### config.mk
export PLATFORM = ihp-sg13g2
export DESIGN_NAME = pipeline_hazard_sequencer
export DESIGN_NICKNAME = d
export VERILOG_FILES = /design/src/rtl/pipeline_ctrl_pkg.sv /design/src/rtl/raw_hazard_detect.sv /design/src/rtl/pipeline_hazard_sequencer.sv
export SDC_FILE = /design/constraint.sdc
export NUM_CORES = 1
export LEC_CHECK = 0
export BUFFER_PORTS_ARGS = -buffer_cell sg13g2_buf_2
export CORE_MARGIN = 20
export CORE_UTILIZATION = 53
export DETAILED_ROUTE_END_ITERATION = 12
export GPL_TIMING_DRIVEN = 0
export HOLD_SLACK_MARGIN = 0.02
export PLACE_DENSITY = 0.78
export SYNTH_ARGS = -nofsm -noshare
export SYNTH_HDL_FRONTEND = slang
export SYNTH_HIERARCHICAL = 1
export SYNTH_SLANG_ARGS = --single-unit
export TNS_END_PERCENT = 5
### constraint.sdc
create_clock -name clk -period 4.4 [get_ports clk]
set_input_delay 1.1 -clock clk [delete_from_list [all_inputs] [get_ports clk]]
set_output_delay 1.1 -clock clk [all_outputs]
set_load 0.02 [all_outputs]
### src/rtl/pipeline_ctrl_pkg.sv
// Shared encodings and constants for the 5-stage pipeline controller.
// State codes are visible on the state output, so their values are fixed.
package pipeline_ctrl_pkg;

  typedef enum logic [1:0] {
    ST_RUN   = 2'd0,
    ST_STALL = 2'd1,
    ST_DRAIN = 2'd2,
    ST_HALT  = 2'd3
  } state_e;

  localparam logic [4:0] REG_ZERO = 5'd0;

  // Bubbles needed when the register file does write-through; a register
  // file without write-through needs one more.
  localparam logic [1:0] EX_BASE  = 2'd2;
  localparam logic [1:0] MEM_BASE = 2'd1;
  localparam logic [1:0] WB_BASE  = 2'd0;

endpackage

### src/rtl/raw_hazard_detect.sv
// RAW interlock: bubbles ID must wait for its youngest in-flight producer.
// Purely combinational; the datapath has no forwarding paths.
module raw_hazard_detect
  import pipeline_ctrl_pkg::*;
#(
  parameter int RF_WRITE_THROUGH = 1
) (
  input  logic [4:0] id_rs,
  input  logic [4:0] id_rt,
  input  logic       id_uses_rt,
  input  logic [4:0] ex_dest,
  input  logic       ex_reg_write,
  input  logic [4:0] mem_dest,
  input  logic       mem_reg_write,
  input  logic [4:0] wb_dest,
  input  logic       wb_reg_write,
  output logic [1:0] bubbles
);

  localparam logic [1:0] EXTRA = (RF_WRITE_THROUGH != 0) ? 2'd0 : 2'd1;

  // $zero never carries a dependency, so a zero destination cannot match.
  function automatic logic depends_on(input logic [4:0] dest, input logic wr,
                                      input logic [4:0] rs, input logic [4:0] rt,
                                      input logic uses_rt);
    return wr && (dest != REG_ZERO) && ((dest == rs) || (uses_rt && (dest == rt)));
  endfunction

  logic ex_hit, mem_hit, wb_hit;

  assign ex_hit  = depends_on(ex_dest,  ex_reg_write,  id_rs, id_rt, id_uses_rt);
  assign mem_hit = depends_on(mem_dest, mem_reg_write, id_rs, id_rt, id_uses_rt);
  assign wb_hit  = depends_on(wb_dest,  wb_reg_write,  id_rs, id_rt, id_uses_rt);

  // NOTE: every always_comb output gets a default first so no latch is inferred.
  always_comb begin
    bubbles = 2'd0;
    if (ex_hit)       bubbles = EX_BASE  + EXTRA;
    else if (mem_hit) bubbles = MEM_BASE + EXTRA;
    else if (wb_hit)  bubbles = WB_BASE  + EXTRA;
  end

endmodule

### src/rtl/pipeline_hazard_sequencer.sv
// Pipeline controller: RAW stall interlock, taken-branch squash,
// drain-and-halt sequencing, writeback warm-up gate and saturating statistics.
module pipeline_hazard_sequencer
  import pipeline_ctrl_pkg::*;
#(
  parameter int FILL_CYCLES      = 4,
  parameter int RF_WRITE_THROUGH = 1,
  parameter int DRAIN_CYCLES     = 4,
  parameter int CNT_W            = 32
) (
  input  logic             clk,
  input  logic             reset,
  input  logic [4:0]       id_rs,
  input  logic [4:0]       id_rt,
  input  logic             id_uses_rt,
  input  logic [4:0]       ex_dest,
  input  logic             ex_reg_write,
  input  logic [4:0]       mem_dest,
  input  logic             mem_reg_write,
  input  logic [4:0]       wb_dest,
  input  logic             wb_reg_write,
  input  logic             mem_branch_taken,
  input  logic             halt_req,
  output logic             pc_write,
  output logic             if_id_write,
  output logic             if_id_flush,
  output logic             id_ex_flush,
  output logic             ex_mem_flush,
  output logic             wb_enable,
  output logic             halted,
  output logic [1:0]       state,
  output logic [CNT_W-1:0] cycle_count,
  output logic [CNT_W-1:0] stall_count,
  output logic [CNT_W-1:0] flush_count
);

  localparam int FILL_W  = (FILL_CYCLES  > 0) ? $clog2(FILL_CYCLES + 1) : 1;
  localparam int DRAIN_W = (DRAIN_CYCLES > 1) ? $clog2(DRAIN_CYCLES)    : 1;
  localparam logic [FILL_W-1:0]  FILL_DONE  = FILL_W'(FILL_CYCLES);
  localparam logic [DRAIN_W-1:0] DRAIN_LAST = DRAIN_W'(DRAIN_CYCLES - 1);

  state_e             state_q, state_d;
  logic [1:0]         stall_left_q, stall_left_d;
  logic [DRAIN_W-1:0] drain_q, drain_d;
  logic [FILL_W-1:0]  fill_q;
  logic [CNT_W-1:0]   cycle_q, stall_q, flush_q;
  logic [1:0]         bubbles;
  logic               hazard_bubble;
  logic               branch_squash;

  raw_hazard_detect #(.RF_WRITE_THROUGH(RF_WRITE_THROUGH)) u_detect (
    .id_rs         (id_rs),
    .id_rt         (id_rt),
    .id_uses_rt    (id_uses_rt),
    .ex_dest       (ex_dest),
    .ex_reg_write  (ex_reg_write),
    .mem_dest      (mem_dest),
    .mem_reg_write (mem_reg_write),
    .wb_dest       (wb_dest),
    .wb_reg_write  (wb_reg_write),
    .bubbles       (bubbles)
  );

  function automatic logic [CNT_W-1:0] sat_inc(input logic [CNT_W-1:0] v);
    return (&v) ? v : v + CNT_W'(1);
  endfunction

  always_comb begin
    state_d       = state_q;
    stall_left_d  = stall_left_q;
    drain_d       = drain_q;
    pc_write      = 1'b0;
    if_id_write   = 1'b0;
    if_id_flush   = 1'b0;
    id_ex_flush   = 1'b0;
    ex_mem_flush  = 1'b0;
    halted        = 1'b0;
    hazard_bubble = 1'b0;
    branch_squash = 1'b0;

    // A taken branch outranks stalls and drains: redirect and squash all younger work.
    if (mem_branch_taken && (state_q != ST_HALT)) begin
      branch_squash = 1'b1;
      pc_write      = 1'b1;
      if_id_write   = 1'b1;
      if_id_flush   = 1'b1;
      id_ex_flush   = 1'b1;
      ex_mem_flush  = 1'b1;
      state_d       = ST_RUN;
      stall_left_d  = 2'd0;
    end else begin
      unique case (state_q)
        ST_RUN: begin
          if (bubbles != 2'd0) begin
            id_ex_flush   = 1'b1;
            hazard_bubble = 1'b1;
            if (bubbles > 2'd1) begin
              stall_left_d = bubbles - 2'd1;
              state_d      = ST_STALL;
            end
          end else begin
            pc_write    = 1'b1;
            if_id_write = 1'b1;
            if (halt_req) begin
              state_d = ST_DRAIN;
              drain_d = '0;
            end
          end
        end
        ST_STALL: begin
          id_ex_flush   = 1'b1;
          hazard_bubble = 1'b1;
          stall_left_d  = stall_left_q - 2'd1;
          if (stall_left_q == 2'd1) state_d = ST_RUN;
        end
        ST_DRAIN: begin
          if_id_flush = 1'b1;
          id_ex_flush = 1'b1;
          if (drain_q == DRAIN_LAST) state_d = ST_HALT;
          else                       drain_d = drain_q + DRAIN_W'(1);
        end
        ST_HALT: begin
          if_id_flush  = 1'b1;
          id_ex_flush  = 1'b1;
          ex_mem_flush = 1'b1;
          halted       = 1'b1;
        end
      endcase
    end

    // Outputs are Mealy, so reset has to override them directly to act asynchronously.
    if (reset) begin
      pc_write     = 1'b0;
      if_id_write  = 1'b0;
      if_id_flush  = 1'b1;
      id_ex_flush  = 1'b1;
      ex_mem_flush = 1'b1;
      halted       = 1'b0;
    end
  end

  // NOTE: sequential state uses non-blocking assignments only, so every flop samples pre-edge values.
  always_ff @(posedge clk or posedge reset) begin
    if (reset) begin
      state_q      <= ST_RUN;
      stall_left_q <= 2'd0;
      drain_q      <= '0;
      fill_q       <= '0;
      cycle_q      <= '0;
      stall_q      <= '0;
      flush_q      <= '0;
    end else begin
      state_q      <= state_d;
      stall_left_q <= stall_left_d;
      drain_q      <= drain_d;
      if (fill_q != FILL_DONE)  fill_q  <= fill_q + FILL_W'(1);
      if (state_q != ST_HALT)   cycle_q <= sat_inc(cycle_q);
      if (hazard_bubble)        stall_q <= sat_inc(stall_q);
      if (branch_squash)        flush_q <= sat_inc(flush_q);
    end
  end

  assign wb_enable   = (fill_q == FILL_DONE) && !reset && (state_q != ST_HALT);
  assign state       = state_q;
  assign cycle_count = cycle_q;
  assign stall_count = stall_q;
  assign flush_count = flush_q;

endmodule

==> impl_results.rst, run 1 <==
.. list-table::
   :header-rows: 1

   * - Metric
     - Value
   * - Run status
     - finished, violations left
   * - Violated checks
     - max-fanout violations
   * - Number of fill cells
     - 884
   * - Unrepaired setup endpoints after global routing
     - false
   * - Number of I/O port buffers
     - 130
   * - Fraction of power consumed by combinational cells
     - 14.1%
   * - Kind of end point of the critical path
     - output pin
   * - Number of hold-slack violations in the final timing report
     - 0
   * - Core occupancy in the finished layout
     - 64.81%
   * - Starting DRT DRC Count
     - 160
   * - Clock transition time at the flip-flop clock pins of the worst setup and hold paths
     - 40 ps
   * - Arrival time reported for the critical path endpoint
     - 2520 ps
   * - Routed length per instance
     - 26.61 um
   * - Tap cell instance count
     - 0
   * - Min-Delay Path Class
     - flop to flop
   * - Detail-routed via count per cell
     - 6.152
   * - Class of the most critical setup path
     - primary input to output pin
   * - Fraction of power consumed by sequential logic
     - 63.7%
   * - Slew of the pin with the lowest slew margin
     - 398.5 ps
   * - Number of endpoints failing setup at the final stage
     - 0
   * - Syn avg cell area
     - 17.92 um2
   * - Commonest non-fill, non-tap cell in the layout
     - buf_2
   * - Power density cells
     - 202.0 nW/um2
   * - WP data required
     - 3300 ps
   * - Post-route DRC
     - 0
   * - CTS-repair resized insts
     - 0
   * - Element type at the critical path start
     - primary input
   * - Antenna violations before repair
     - 0
   * - Total Negative Setup Slacks
     - 0 ps
   * - Fraction of power spent switching nets
     - 21.66%
   * - Count of standard-cell rows
     - 35
   * - I/O Pins
     - 138
   * - Detailed-route wire length
     - 19370 um
   * - Worst setup skew after layout
     - 8.116 ps
   * - Length of routed Metal3 wiring
     - 8188 um
   * - Height of the die
     - 176.0 um
   * - Net switching component of the power
     - 507.6 uW
   * - Pint
     - 1836 uW
   * - Final worst path period share
     - 82.34%
   * - Die width
     - 176.0 um
   * - Worst slew margin relative to its limit
     - 84.11%
   * - Number of antenna repair diodes
     - 0
   * - Fraction of power consumed by the clock network
     - 22.1%
   * - Metal2 wire length
     - 10770 um
   * - Via count of the first global-routing pass
     - 4568
   * - Hold_buf cts
     - 0
   * - Post-synthesis instance total
     - 547
   * - Leakage component of the power
     - 0.4586 uW
   * - Area growth syn-to-layout
     - 18.42%
   * - Placeable core region
     - 17910 um2
   * - Router iterations before antenna repair
     - 4
   * - Most frequent cells in the layout
     - buf_2 (133), dfrbpq_1 (105), xnor2_1 (52)
   * - Later-pin clock latency in the skew report
     - 350 ps
   * - DP Worst Slack
     - 819.9 ps
   * - Number of distinct library cells after synthesis
     - 33
   * - Post-synthesis sequential element count
     - 105
   * - Wire length on Metal4
     - 415 um
   * - Cell-by-cell listing of the critical path
     - buf_2 -> xor2_1 -> nor4_2 -> nand3_1 -> a21oi_2 -> nor3_1 -> nor3_1 -> o21ai_1 -> a21oi_1 -> buf_1 -> buf_2
   * - Maxcap violations
     - 0
   * - Worst path max stage delay
     - 330 ps
   * - Min cycle time layout
     - 3623 ps
   * - CTS H-Tree Depth
     - 4
   * - GPL Wtd Cong
     - 0.5576
   * - Clock buffer count from CTS
     - 17
   * - Max frequency
     - 0.2760 GHz
   * - Total number of vias
     - 4479
   * - Max Slew Vio Count
     - 0
   * - Number of buffers added for setup after CTS
     - 0
   * - Worst Path Max Fanout
     - 5
   * - Remaining number of nets flagged by the antenna check after routing
     - 0
   * - Initial core utilization
     - 54.73%
   * - Number of max-fanout violations in the final report
     - 1
   * - Count of synthesis-stage warnings from yosys
     - 4
   * - Largest voltage drop on the vdd net
     - 0.004134 V
   * - Placed cells
     - 704
   * - Worst Setup Slack, final
     - 777.0 ps
   * - Overall Global Routing Usage
     - 8.494%
   * - Synthesized area
     - 9801 um2
   * - Layout cell share with drive strength beyond 1
     - 22.66%
   * - Half-perimeter wire length after placement
     - 15410 um
   * - Proportion of synthesized chip area in sequential cells
     - 52.48%
   * - CTS root buffer
     - buf_4
   * - Number of clock sinks seen by CTS
     - 105
   * - GR Overflow Total
     - 0
   * - Buffers from clock root to sink, at most
     - 2
   * - Wire length of the first global-routing pass
     - 30520 um
   * - Full die area
     - 30970 um2
   * - TritonCTS clock tree
     - built
   * - Cell type of the slowest stage on the worst timing path
     - nor3_1
   * - Maximum number of pins on one net before global-route repair
     - 17
   * - Post-Layout Cell Count
     - 728
   * - Post-route worst hold slack
     - 287.9 ps
   * - Fin nets
     - 756
   * - Number of nets in the synthesized netlist
     - 580
## worst max-delay path: cells and delay by family
| kind | cells | cell delay (ps) |
|---|---|---|
| buffers and inverters | 3 | 260 |
| and+or+nand+nor | 4 | 710 |
| AOI/OAI and AO/OA | 3 | 340 |
| xor gates and xnor gates | 1 | 110 |
## metal layers
| layer | up-vias | part of all wire [%] | GRT usage (%) |
|---|---|---|---|
| Metal3 | 60 | 42 | 12.35 |
| Metal1 | 2357 | - | - |
| Metal4 | 0 | 2.1 | 0.3521 |
| Metal2 | 2062 | 56 | 22.55 |
| Metal5 | - | 0 | 0 |
## state kept, by name, summed over array words and instances (netlist names)
signal / count
drain_q: 2
state: 2
stall_left_q: 2
fill_q: 3
cycle_count: 32
stall_count: 32
flush_count: 32
## final cells by class
| cell class | count | area (um2) | area share [%] |
|---|---|---|---|
| flip-flops and latches | 105 | 5144 | 44.32 |
| multi-input cells | 392 | 4302 | 37.06 |
| repair buffers | 157 | 1375 | 11.85 |
| clock buffers | 17 | 391.9 | 3.377 |
| plain buffers | 27 | 230.4 | 1.985 |
| inverters | 23 | 125.2 | 1.079 |
| clock inverters | 7 | 38.10 | 0.3283 |
## cell usage after synthesis, drive strengths merged
| cell | instances | area, um2 |
|---|---|---|
| mux2 | 5 | 90.72 |
| nand2b | 6 | 54.43 |
| xnor2 | 52 | 754.8 |
| nand4 | 29 | 315.7 |
| a22oi | 5 | 54.24 |
| buf | 27 | 230.4 |
| nand2 | 34 | 246.8 |
| and2 | 14 | 127.0 |
| xor2 | 38 | 551.6 |
| a21o | 2 | 25.40 |
| and4 | 16 | 234.1 |
| nand3 | 35 | 317.5 |
| or3 | 3 | 38.10 |
| inv | 23 | 125.2 |
| or4 | 5 | 72.58 |
| a21oi | 28 | 259.5 |
| or2 | 5 | 47.17 |
| nor3 | 33 | 328.4 |
| o21ai | 9 | 81.65 |
| dfrbpq | 105 | 5144 |
| nand3b | 5 | 63.50 |
| and3 | 5 | 63.50 |
| nor4 | 19 | 239.5 |
| nor2 | 37 | 272.2 |
| nor2b | 7 | 63.50 |
## kinds of logic (layout without fill, tap and decap cells)
group / after synthesis / after routing / share of synthesized area (%)
AO/OA/AOI/OAI: 44 / 44 / 4.293
multiplexers: 5 / 5 / 0.9256
buffers and inverters: 50 / 231 / 3.628
flip-flops: 105 / 105 / 52.48
XOR/XNOR: 90 / 90 / 13.33
AND/OR/NAND/NOR: 253 / 253 / 25.34
## metrics by stage
| step | power (uW) | cell area (um2) |
|---|---|---|
| 3_5_place_dp | 1842 | 11180 |
| 2_1_floorplan | 1694 | 9801 |
| 4_1_cts | 2359 | 11610 |
| 3_3_place_gp | 1826 | 10980 |
| 6_report | 2344 | 11610 |
| 5_1_grt | 2426 | 11610 |
## power by group through the flow
stage | clock network [uW] | registers [uW] | logic, uW
6_report | 519 | 1490 | 331
5_1_grt | 559 | 1500 | 364
4_1_cts | 530 | 1490 | 335
3_5_place_dp | 0 | 1510 | 334
3_3_place_gp | 0 | 1510 | 318
2_1_floorplan | 0 | 1550 | 147
## final timing paths
kind / startpoint / to / slack (ps) / depth (start not counted)
setup / recovery: id_rt[3] / pc_write / 780 / 11
hold reg to reg: cycle_count[18]$_DFFE_PP0P_ / cycle_count[18]$_DFFE_PP0P_ / 290 / 1
setup reg to reg: state[1]$_DFFE_PP0P_ / flush_count[30]$_DFFE_PP0P_ / 2640 / 9
max in group asynchronous: reset / stall_count[30]$_DFFE_PP0P_ / 2480 / 6
min in group asynchronous: reset / drain_q[1]$_DFFE_PP0P_ / 1300 / 4
hold / removal: cycle_count[18]$_DFFE_PP0P_ / cycle_count[18]$_DFFE_PP0P_ / 290 / 1
Power figures use the tool's default switching activity.
==> inputs of run 2 (changes only) <==
CORE_UTILIZATION = 49   (was 53)
PLACE_DENSITY = 0.76   (was 0.78)
clock period = 3.2 ns   (was 4.4 ns; I/O delays follow)
==> run 2 against run 1 <==
Compared with the run above:
- the flow still finishes with violations (max-fanout violations)
- clock power increased by 120%
- clock skew up 1.6 ps
- via count up 0.56%
- sequential power increased by 38%
- power increased by 56%
- flip-flop and latch count did not move
- wire length is 2.5% higher
- final cell count is 0.27% higher
- critical endpoint unchanged
- largest cell class unchanged
- largest power group unchanged
==> impl_results.rst, run 2 (synthesis results as in run 1) <==
.. list-table::
   :header-rows: 1

   * - Metric
     - Value
   * - Footprint of the multi-input gates
     - 4302 um2
   * - Largest voltage drop on the vdd net
     - 0.003881 V
   * - Height of the die
     - 181.4 um
   * - Number of endpoints failing setup at the final stage
     - 0
   * - Total number of vias
     - 4504
   * - Number of clock sinks seen by CTS
     - 105
   * - Number of max-fanout violations in the final report
     - 1
   * - Number of hold-slack violations in the final timing report
     - 0
   * - Fraction of power consumed by combinational cells
     - 12.7%
   * - WP data required
     - 2400 ps
   * - Via count of the first global-routing pass
     - 4709
   * - CTS H-Tree Depth
     - 4
   * - Most frequent cells in the layout
     - buf_2 (133), dfrbpq_1 (105), xnor2_1 (52)
   * - Worst path max stage delay
     - 300 ps
   * - Max frequency
     - 0.3370 GHz
   * - Wire length on Metal4
     - 323 um
   * - Wire length of the first global-routing pass
     - 31570 um
   * - Unrepaired setup endpoints after global routing
     - false
   * - Half-perimeter wire length after placement
     - 15730 um
   * - Router iterations before antenna repair
     - 4
   * - Run status
     - finished, violations left
   * - Fraction of power consumed by the clock network
     - 31.0%
   * - Worst slew margin relative to its limit
     - 81.81%
   * - Routed length per instance
     - 27.19 um
   * - Leakage component of the power
     - 0.5277 uW
   * - Fraction of power spent switching nets
     - 20.75%
   * - Power density cells
     - 305.4 nW/um2
   * - Number of buffers added for setup after CTS
     - 0
   * - Worst reg2reg path depth
     - 9
   * - Initial core utilization
     - 51.04%
   * - Placeable core region
     - 19200 um2
   * - Count of standard-cell rows
     - 36
   * - Metal2 wire length
     - 11180 um
   * - Worst setup skew after layout
     - 9.686 ps
   * - Pint
     - 2899 uW
   * - TritonCTS clock tree
     - built
   * - Setup slack on the worst flop-to-flop path
     - 1380 ps
   * - Kind of end point of the critical path
     - output pin
   * - Fraction of power consumed by sequential logic
     - 56.3%
   * - Later-pin clock latency in the skew report
     - 300 ps
   * - Final worst path period share
     - 92.73%
   * - Cell type of the slowest stage on the worst timing path
     - nor3_1
   * - Buffers from clock root to sink, at most
     - 2
   * - Max Slew Vio Count
     - 0
   * - Die width
     - 181.4 um
   * - Worst setup path endpoint
     - pc_write
   * - Tap cell instance count
     - 0
   * - End of the worst register-to-register path
     - flush_count[30]$_DFFE_PP0P_
   * - Slew of the pin with the lowest slew margin
     - 456.2 ps
   * - Min-Delay Path Class
     - flop to flop
   * - Total Negative Setup Slacks
     - 0 ps
   * - Worst Setup SP
     - ex_dest[4]
   * - Detailed-route wire length
     - 19850 um
   * - Worst Setup Slack, final
     - 232.5 ps
   * - Antenna violations before repair
     - 0
   * - Number of fill cells
     - 954
   * - Commonest non-fill, non-tap cell in the layout
     - buf_2
   * - Length of routed Metal3 wiring
     - 8340 um
   * - Element type at the critical path start
     - primary input
   * - Clock transition time at the flip-flop clock pins of the worst setup and hold paths
     - 30 ps
   * - Post-route worst hold slack
     - 279.2 ps
   * - Area growth syn-to-layout
     - 22.23%
   * - Class of the most critical setup path
     - primary input to output pin
   * - RR Startpoint
     - state[1]$_DFFE_PP0P_
   * - Number of I/O port buffers
     - 130
   * - Layout cell share with drive strength beyond 1
     - 22.74%
   * - Remaining number of nets flagged by the antenna check after routing
     - 0
   * - Register cell area after layout
     - 5144 um2
   * - Arrival time reported for the critical path endpoint
     - 2170 ps
   * - I/O Pins
     - 138
   * - Full die area
     - 32920 um2
   * - Min cycle time layout
     - 2968 ps
   * - Violated checks
     - max-fanout violations
   * - Number of antenna repair diodes
     - 0
   * - Net switching component of the power
     - 759.1 uW
   * - Clock buffer count from CTS
     - 17
   * - Cell-by-cell listing of the critical path
     - buf_2 -> xor2_1 -> nor4_2 -> nand3_1 -> a21oi_2 -> nor3_1 -> nor3_1 -> o21ai_1 -> a21oi_1 -> buf_1 -> buf_2
   * - Post-route DRC
     - 0
   * - GPL Wtd Cong
     - 0.5788
   * - Hold_buf cts
     - 0
   * - Detail-routed via count per cell
     - 6.170
   * - DP Worst Slack
     - 237.2 ps
   * - Maxcap violations
     - 0
   * - CTS root buffer
     - buf_8
   * - Worst Path Max Fanout
     - 5
   * - Overall Global Routing Usage
     - 8.171%
   * - Maximum number of pins on one net before global-route repair
     - 17
   * - Starting DRT DRC Count
     - 343
   * - GR Overflow Total
     - 0
   * - Fin nets
     - 758
   * - CTS-repair resized insts
     - 0
[run 2: cell count changes in the layout (fill, tap and decap cells not counted), sizes merged]
cell / before / now
buf: 201 / 203
[run 2: power groups by stage]
| stage | Clock (uW) | Combinational, uW | Sequential (uW) |
|---|---|---|---|
| after CTS | 1160 | 467 | 2060 |
| after floorplan | 0 | 203 | 2120 |
| final | 1140 | 464 | 2060 |
| after detailed placement | 0 | 467 | 2070 |
| after global routing | 1210 | 507 | 2070 |
| after global placement | 0 | 442 | 2070 |
[run 2: metal layers]
metal | track usage (%) | share of wire (%) | vias up
Metal1 | - | - | 2356
Metal4 | 0 | 1.6 | 0
Metal5 | 0 | 0 | -
Metal3 | 12.17 | 42 | 74
Metal2 | 21.63 | 56 | 2074
[run 2: final cells by class]
cell class / count / area share (%)
Multi-Input combinational cell: 392 / 35.91
Sequential cell: 105 / 42.93
Clock inverter: 7 / 0.3180
Clock buffer: 17 / 6.255
Inverter: 23 / 1.060
Timing Repair Buffer: 159 / 11.60
Buffer: 27 / 1.923
[run 2: metrics by stage]
stage	cell area [um2]	utilization, %	power [uW]	std cells
after CTS	11980	62.39	3681	730
final	11980	62.39	3659	730
after detailed placement	11190	58.29	2538	706
after floorplan	9803	-	2324	547
after global placement	10980	57.19	2507	677
after global routing	11980	62.39	3783	730
[run 2: how the worst min path moves through the flow]
stage                                      startpoint                     endpoint  slack, ps  depth (start not counted)
final                           fill_q[1]$_DFFE_PP0P_        fill_q[1]$_DFFE_PP0P_        280                          1
after global routing      cycle_count[21]$_DFFE_PP0P_  cycle_count[21]$_DFFE_PP0P_        300                          1
after CTS                       fill_q[1]$_DFFE_PP0P_        fill_q[1]$_DFFE_PP0P_        280                          1
after detailed placement        fill_q[1]$_DFFE_PP0P_        fill_q[1]$_DFFE_PP0P_        270                          1
after global placement          fill_q[1]$_DFFE_PP0P_        fill_q[1]$_DFFE_PP0P_        270                          1
after floorplan                 fill_q[1]$_DFFE_PP0P_        fill_q[1]$_DFFE_PP0P_        260                          1
[run 2: critical path: cells and delay by family]
family	cells	cell delay (ps)
AND/OR/NAND/NOR	4	640
AO/OA/AOI/OAI	3	340
buffers and inverters	3	260
XOR/XNOR	1	120
==> inputs of run 3 (changes only) <==
ABC_AREA = 1   (was not set)
CORE_UTILIZATION = 50   (was 49)
PLACE_DENSITY = 0.77   (was 0.76)
==> run 3 against run 2 <==
Compared with the run above:
- design area rose by 4.3%
- the flow still finishes with violations (max-fanout violations)
- power rose by 15%
- synthesized cell count rose by 22%
- combinational power rose by 84%
- sequential share of layout area fell by 1.8 points
- synthesized area rose by 3.9%
- wire length rose by 5.9%
- critical path depth rose by 10
- critical path type is now flop to flop
- clock power barely moved
==> impl_results.rst, run 3 <==
.. list-table::
   :header-rows: 1

   * - Metric
     - Value
   * - Ranking of synthesized cells by instance count
     - nand2_1 (119), dfrbpq_1 (105), inv_1 (82), o21ai_1 (80), xnor2_1 (52)
   * - Clock transition time at the flip-flop clock pins of the worst setup and hold paths
     - 30 ps
   * - DP Worst Slack
     - -420.9 ps
   * - Min cycle time layout
     - 2964 ps
   * - Antenna violations before repair
     - 0
   * - CTS root buffer
     - buf_8
   * - Initial core utilization
     - 51.10%
   * - Routed length per instance
     - 24.32 um
   * - Core occupancy in the finished layout
     - 62.65%
   * - Post-route DRC
     - 0
   * - Full die area
     - 33400 um2
   * - Area share of the largest cell type after synthesis
     - 50.49%
   * - Detailed-route wire length
     - 21020 um
   * - Count of standard-cell rows
     - 37
   * - Number of hold-slack violations in the final timing report
     - 0
   * - Max frequency
     - 0.3373 GHz
   * - Parity-gate share of the synthesized area counting xor and xnor cells
     - 9.973%
   * - Half-perimeter wire length after placement
     - 16620 um
   * - Delay-heaviest family, CP
     - simple AND/OR/NAND/NOR gates
   * - Element type at the critical path start
     - flop
   * - Cell type of the slowest stage on the worst timing path
     - dfrbpq_1
   * - Leakage component of the power
     - 0.5421 uW
   * - Largest area contributor in the netlist
     - dfrbpq_1
   * - Kind of end point of the critical path
     - flop
   * - Library cell with the highest instance count after synthesis
     - nand2_1
   * - CTS H-Tree Depth
     - 4
   * - Tap cell instance count
     - 0
   * - Worst path max stage delay
     - 230 ps
   * - WP data required
     - 3350 ps
   * - Worst Setup Slack, final
     - 235.6 ps
   * - Later-pin clock latency in the skew report
     - 290 ps
   * - Unrepaired setup endpoints after global routing
     - true
   * - Metal2 wire length
     - 11930 um
   * - Starting DRT DRC Count
     - 298
   * - Via count of the first global-routing pass
     - 5091
   * - Number of nets in the synthesized netlist
     - 701
   * - Run status
     - finished, violations left
   * - Number of fill cells
     - 1028
   * - Number of clock sinks seen by CTS
     - 105
   * - Worst slew margin relative to its limit
     - 89.67%
   * - Worst setup skew after layout
     - 4.675 ps
   * - Placeable core region
     - 19940 um2
   * - Fin nets
     - 892
   * - Maxcap violations
     - 0
   * - Final worst path period share
     - 92.64%
   * - Arrival time reported for the critical path endpoint
     - 3120 ps
   * - Worst Path Max Fanout
     - 8
   * - Number of distinct library cells after synthesis
     - 29
   * - I/O Pins
     - 138
   * - Post-route total power
     - 4200 uW
   * - Router iterations before antenna repair
     - 4
   * - Simple logic cell fraction of the synthesized area
     - 24.06%
   * - Maximum number of pins on one net before global-route repair
     - 17
   * - Syn avg cell area
     - 15.25 um2
   * - Leading register cell type out of synthesis
     - dfrbpq_1
   * - TritonCTS clock tree
     - built
   * - Mux contribution to synthesized area
     - 0%
   * - Top cells by area, synth
     - dfrbpq_1 (50%), nand2_1 (8.5%), xnor2_1 (7.4%)
   * - Number of antenna repair diodes
     - 0
   * - Slew of the pin with the lowest slew margin
     - 259.0 ps
   * - Min-Delay Path Class
     - flop to flop
   * - Largest voltage drop on the vdd net
     - 0.008474 V
   * - Buffers from clock root to sink, at most
     - 2
   * - Synthesized area
     - 10190 um2
   * - GR Overflow Total
     - 0
   * - Compound-gate portion of the synthesized area
     - 9.367%
   * - Commonest non-fill, non-tap cell in the layout
     - buf_2
   * - GPL Wtd Cong
     - 0.5521
   * - Max Slew Vio Count
     - 0
   * - Post-route worst hold slack
     - 297.6 ps
   * - Power density cells
     - 336.2 nW/um2
   * - Count of synthesis-stage warnings from yosys
     - 4
   * - Area growth syn-to-layout
     - 22.62%
   * - Class of the most critical setup path
     - flop to flop
   * - Post-synthesis sequential element count
     - 105
   * - Number of buffer and inverter instances along the worst setup path
     - 7
   * - Post-synthesis instance total
     - 668
   * - Dominant combinational cell family by area after synthesis
     - simple AND/OR/NAND/NOR gates
   * - Overall Global Routing Usage
     - 8.458%
   * - Number of max-fanout violations in the final report
     - 1
   * - Height of the die
     - 182.7 um
   * - Cell-by-cell listing of the critical path
     - nand3_1 -> nor3_2 -> nand4_1 -> buf_2 -> nor3_2 -> nand4_1 -> buf_2 -> nor3_2 -> nand4_1 -> buf_4 -> nor2_1 -> nand2_1 -> nor3_1 -> nand3_1 -> nor3_1 -> nor2_1 -> buf_2 -> buf_1 -> buf_4 -> buf_1 -> o21ai_1
   * - Most frequent cells in the layout
     - buf_2 (138), nand2_1 (118), dfrbpq_1 (105)
   * - Wire length on Metal4
     - 547 um
   * - Proportion of synthesized chip area in sequential cells
     - 50.49%
   * - Detail-routed via count per cell
     - 5.948
   * - Die width
     - 182.7 um
   * - Layout cell share with drive strength beyond 1
     - 21.41%
   * - Wire length of the first global-routing pass
     - 32950 um
   * - Number of endpoints failing setup at the final stage
     - 0
   * - Length of routed Metal3 wiring
     - 8534 um
   * - Violated checks
     - max-fanout violations
   * - Total number of vias
     - 5139
   * - Clock buffer count from CTS
     - 17
   * - Remaining number of nets flagged by the antenna check after routing
     - 0
   * - Number of I/O port buffers
     - 131
run 3: changes by cell type in the layout (fill, tap and decap cells not counted), sizes merged, moves of 9 or more:
cell	delta
nand3	+11
and2	-10
o21ai	+71
nand2	+88
nor4	-15
nor3	-9
and4	-15
nand4	-15
xor2	-20
inv	+63
run 3: per-layer routing:
layer,part of all wire [%],up-vias,track usage (%)
Metal4,2.6,2,0.08094
Metal1,-,2626,-
Metal5,0.0095,-,0
Metal3,41,144,12.41
Metal2,57,2367,22.55
run 3: path summary, 6_finish.rpt:
check	start	to	slack (ps)	depth (start not counted)
min in group asynchronous	reset	cycle_count[21]$_DFFE_PP0P_	1000	4
max in group asynchronous	reset	cycle_count[27]$_DFFE_PP0P_	1640	6
setup / recovery	flush_count[0]$_DFFE_PP0P_	flush_count[28]$_DFFE_PP0P_	240	21
hold reg to reg	stall_count[19]$_DFFE_PP0P_	stall_count[19]$_DFFE_PP0P_	300	1
hold / removal	stall_count[19]$_DFFE_PP0P_	stall_count[19]$_DFFE_PP0P_	300	1
setup reg to reg	flush_count[0]$_DFFE_PP0P_	flush_count[28]$_DFFE_PP0P_	240	21
run 3: area by class of cell:
cell class | count | area [um2] | area share (%)
clock buffers | 17 | 749.3 | 5.999
plain buffers | 16 | 147.0 | 1.176
inverters | 86 | 477.2 | 3.820
flip-flops and latches | 105 | 5144 | 41.18
multi-input cells | 461 | 4440 | 35.54
repair buffers | 172 | 1497 | 11.98
clock inverters | 7 | 38.10 | 0.3050
run 3: repair_timing:
action,in CTS,in global routing
resized for setup,2,3
hold buffers,0,0
pin swaps,0,5
setup buffers,0,10
setup endpoints to repair,2,46
run 3: cells by family after synthesis:
family / count (synthesis)
flops: 105
compound gates: 103
buf+inv: 102
xor+xnor: 70
simple gates: 288
run 3: power breakdown:
part	internal (uW)	switching [uW]	total (uW)
clock network	754	380	1130
logic	317	537	854
registers	2080	136	2210
run 3: per-stage QoR:
step,instance area [um2],TNS [ps],cells
6_report,12490,0,864
2_1_floorplan,10190,0,668
5_1_grt,12490,-480.8,864
4_1_cts,12400,0,854
3_5_place_dp,11600,-1290,830
3_3_place_gp,11380,-1103,799
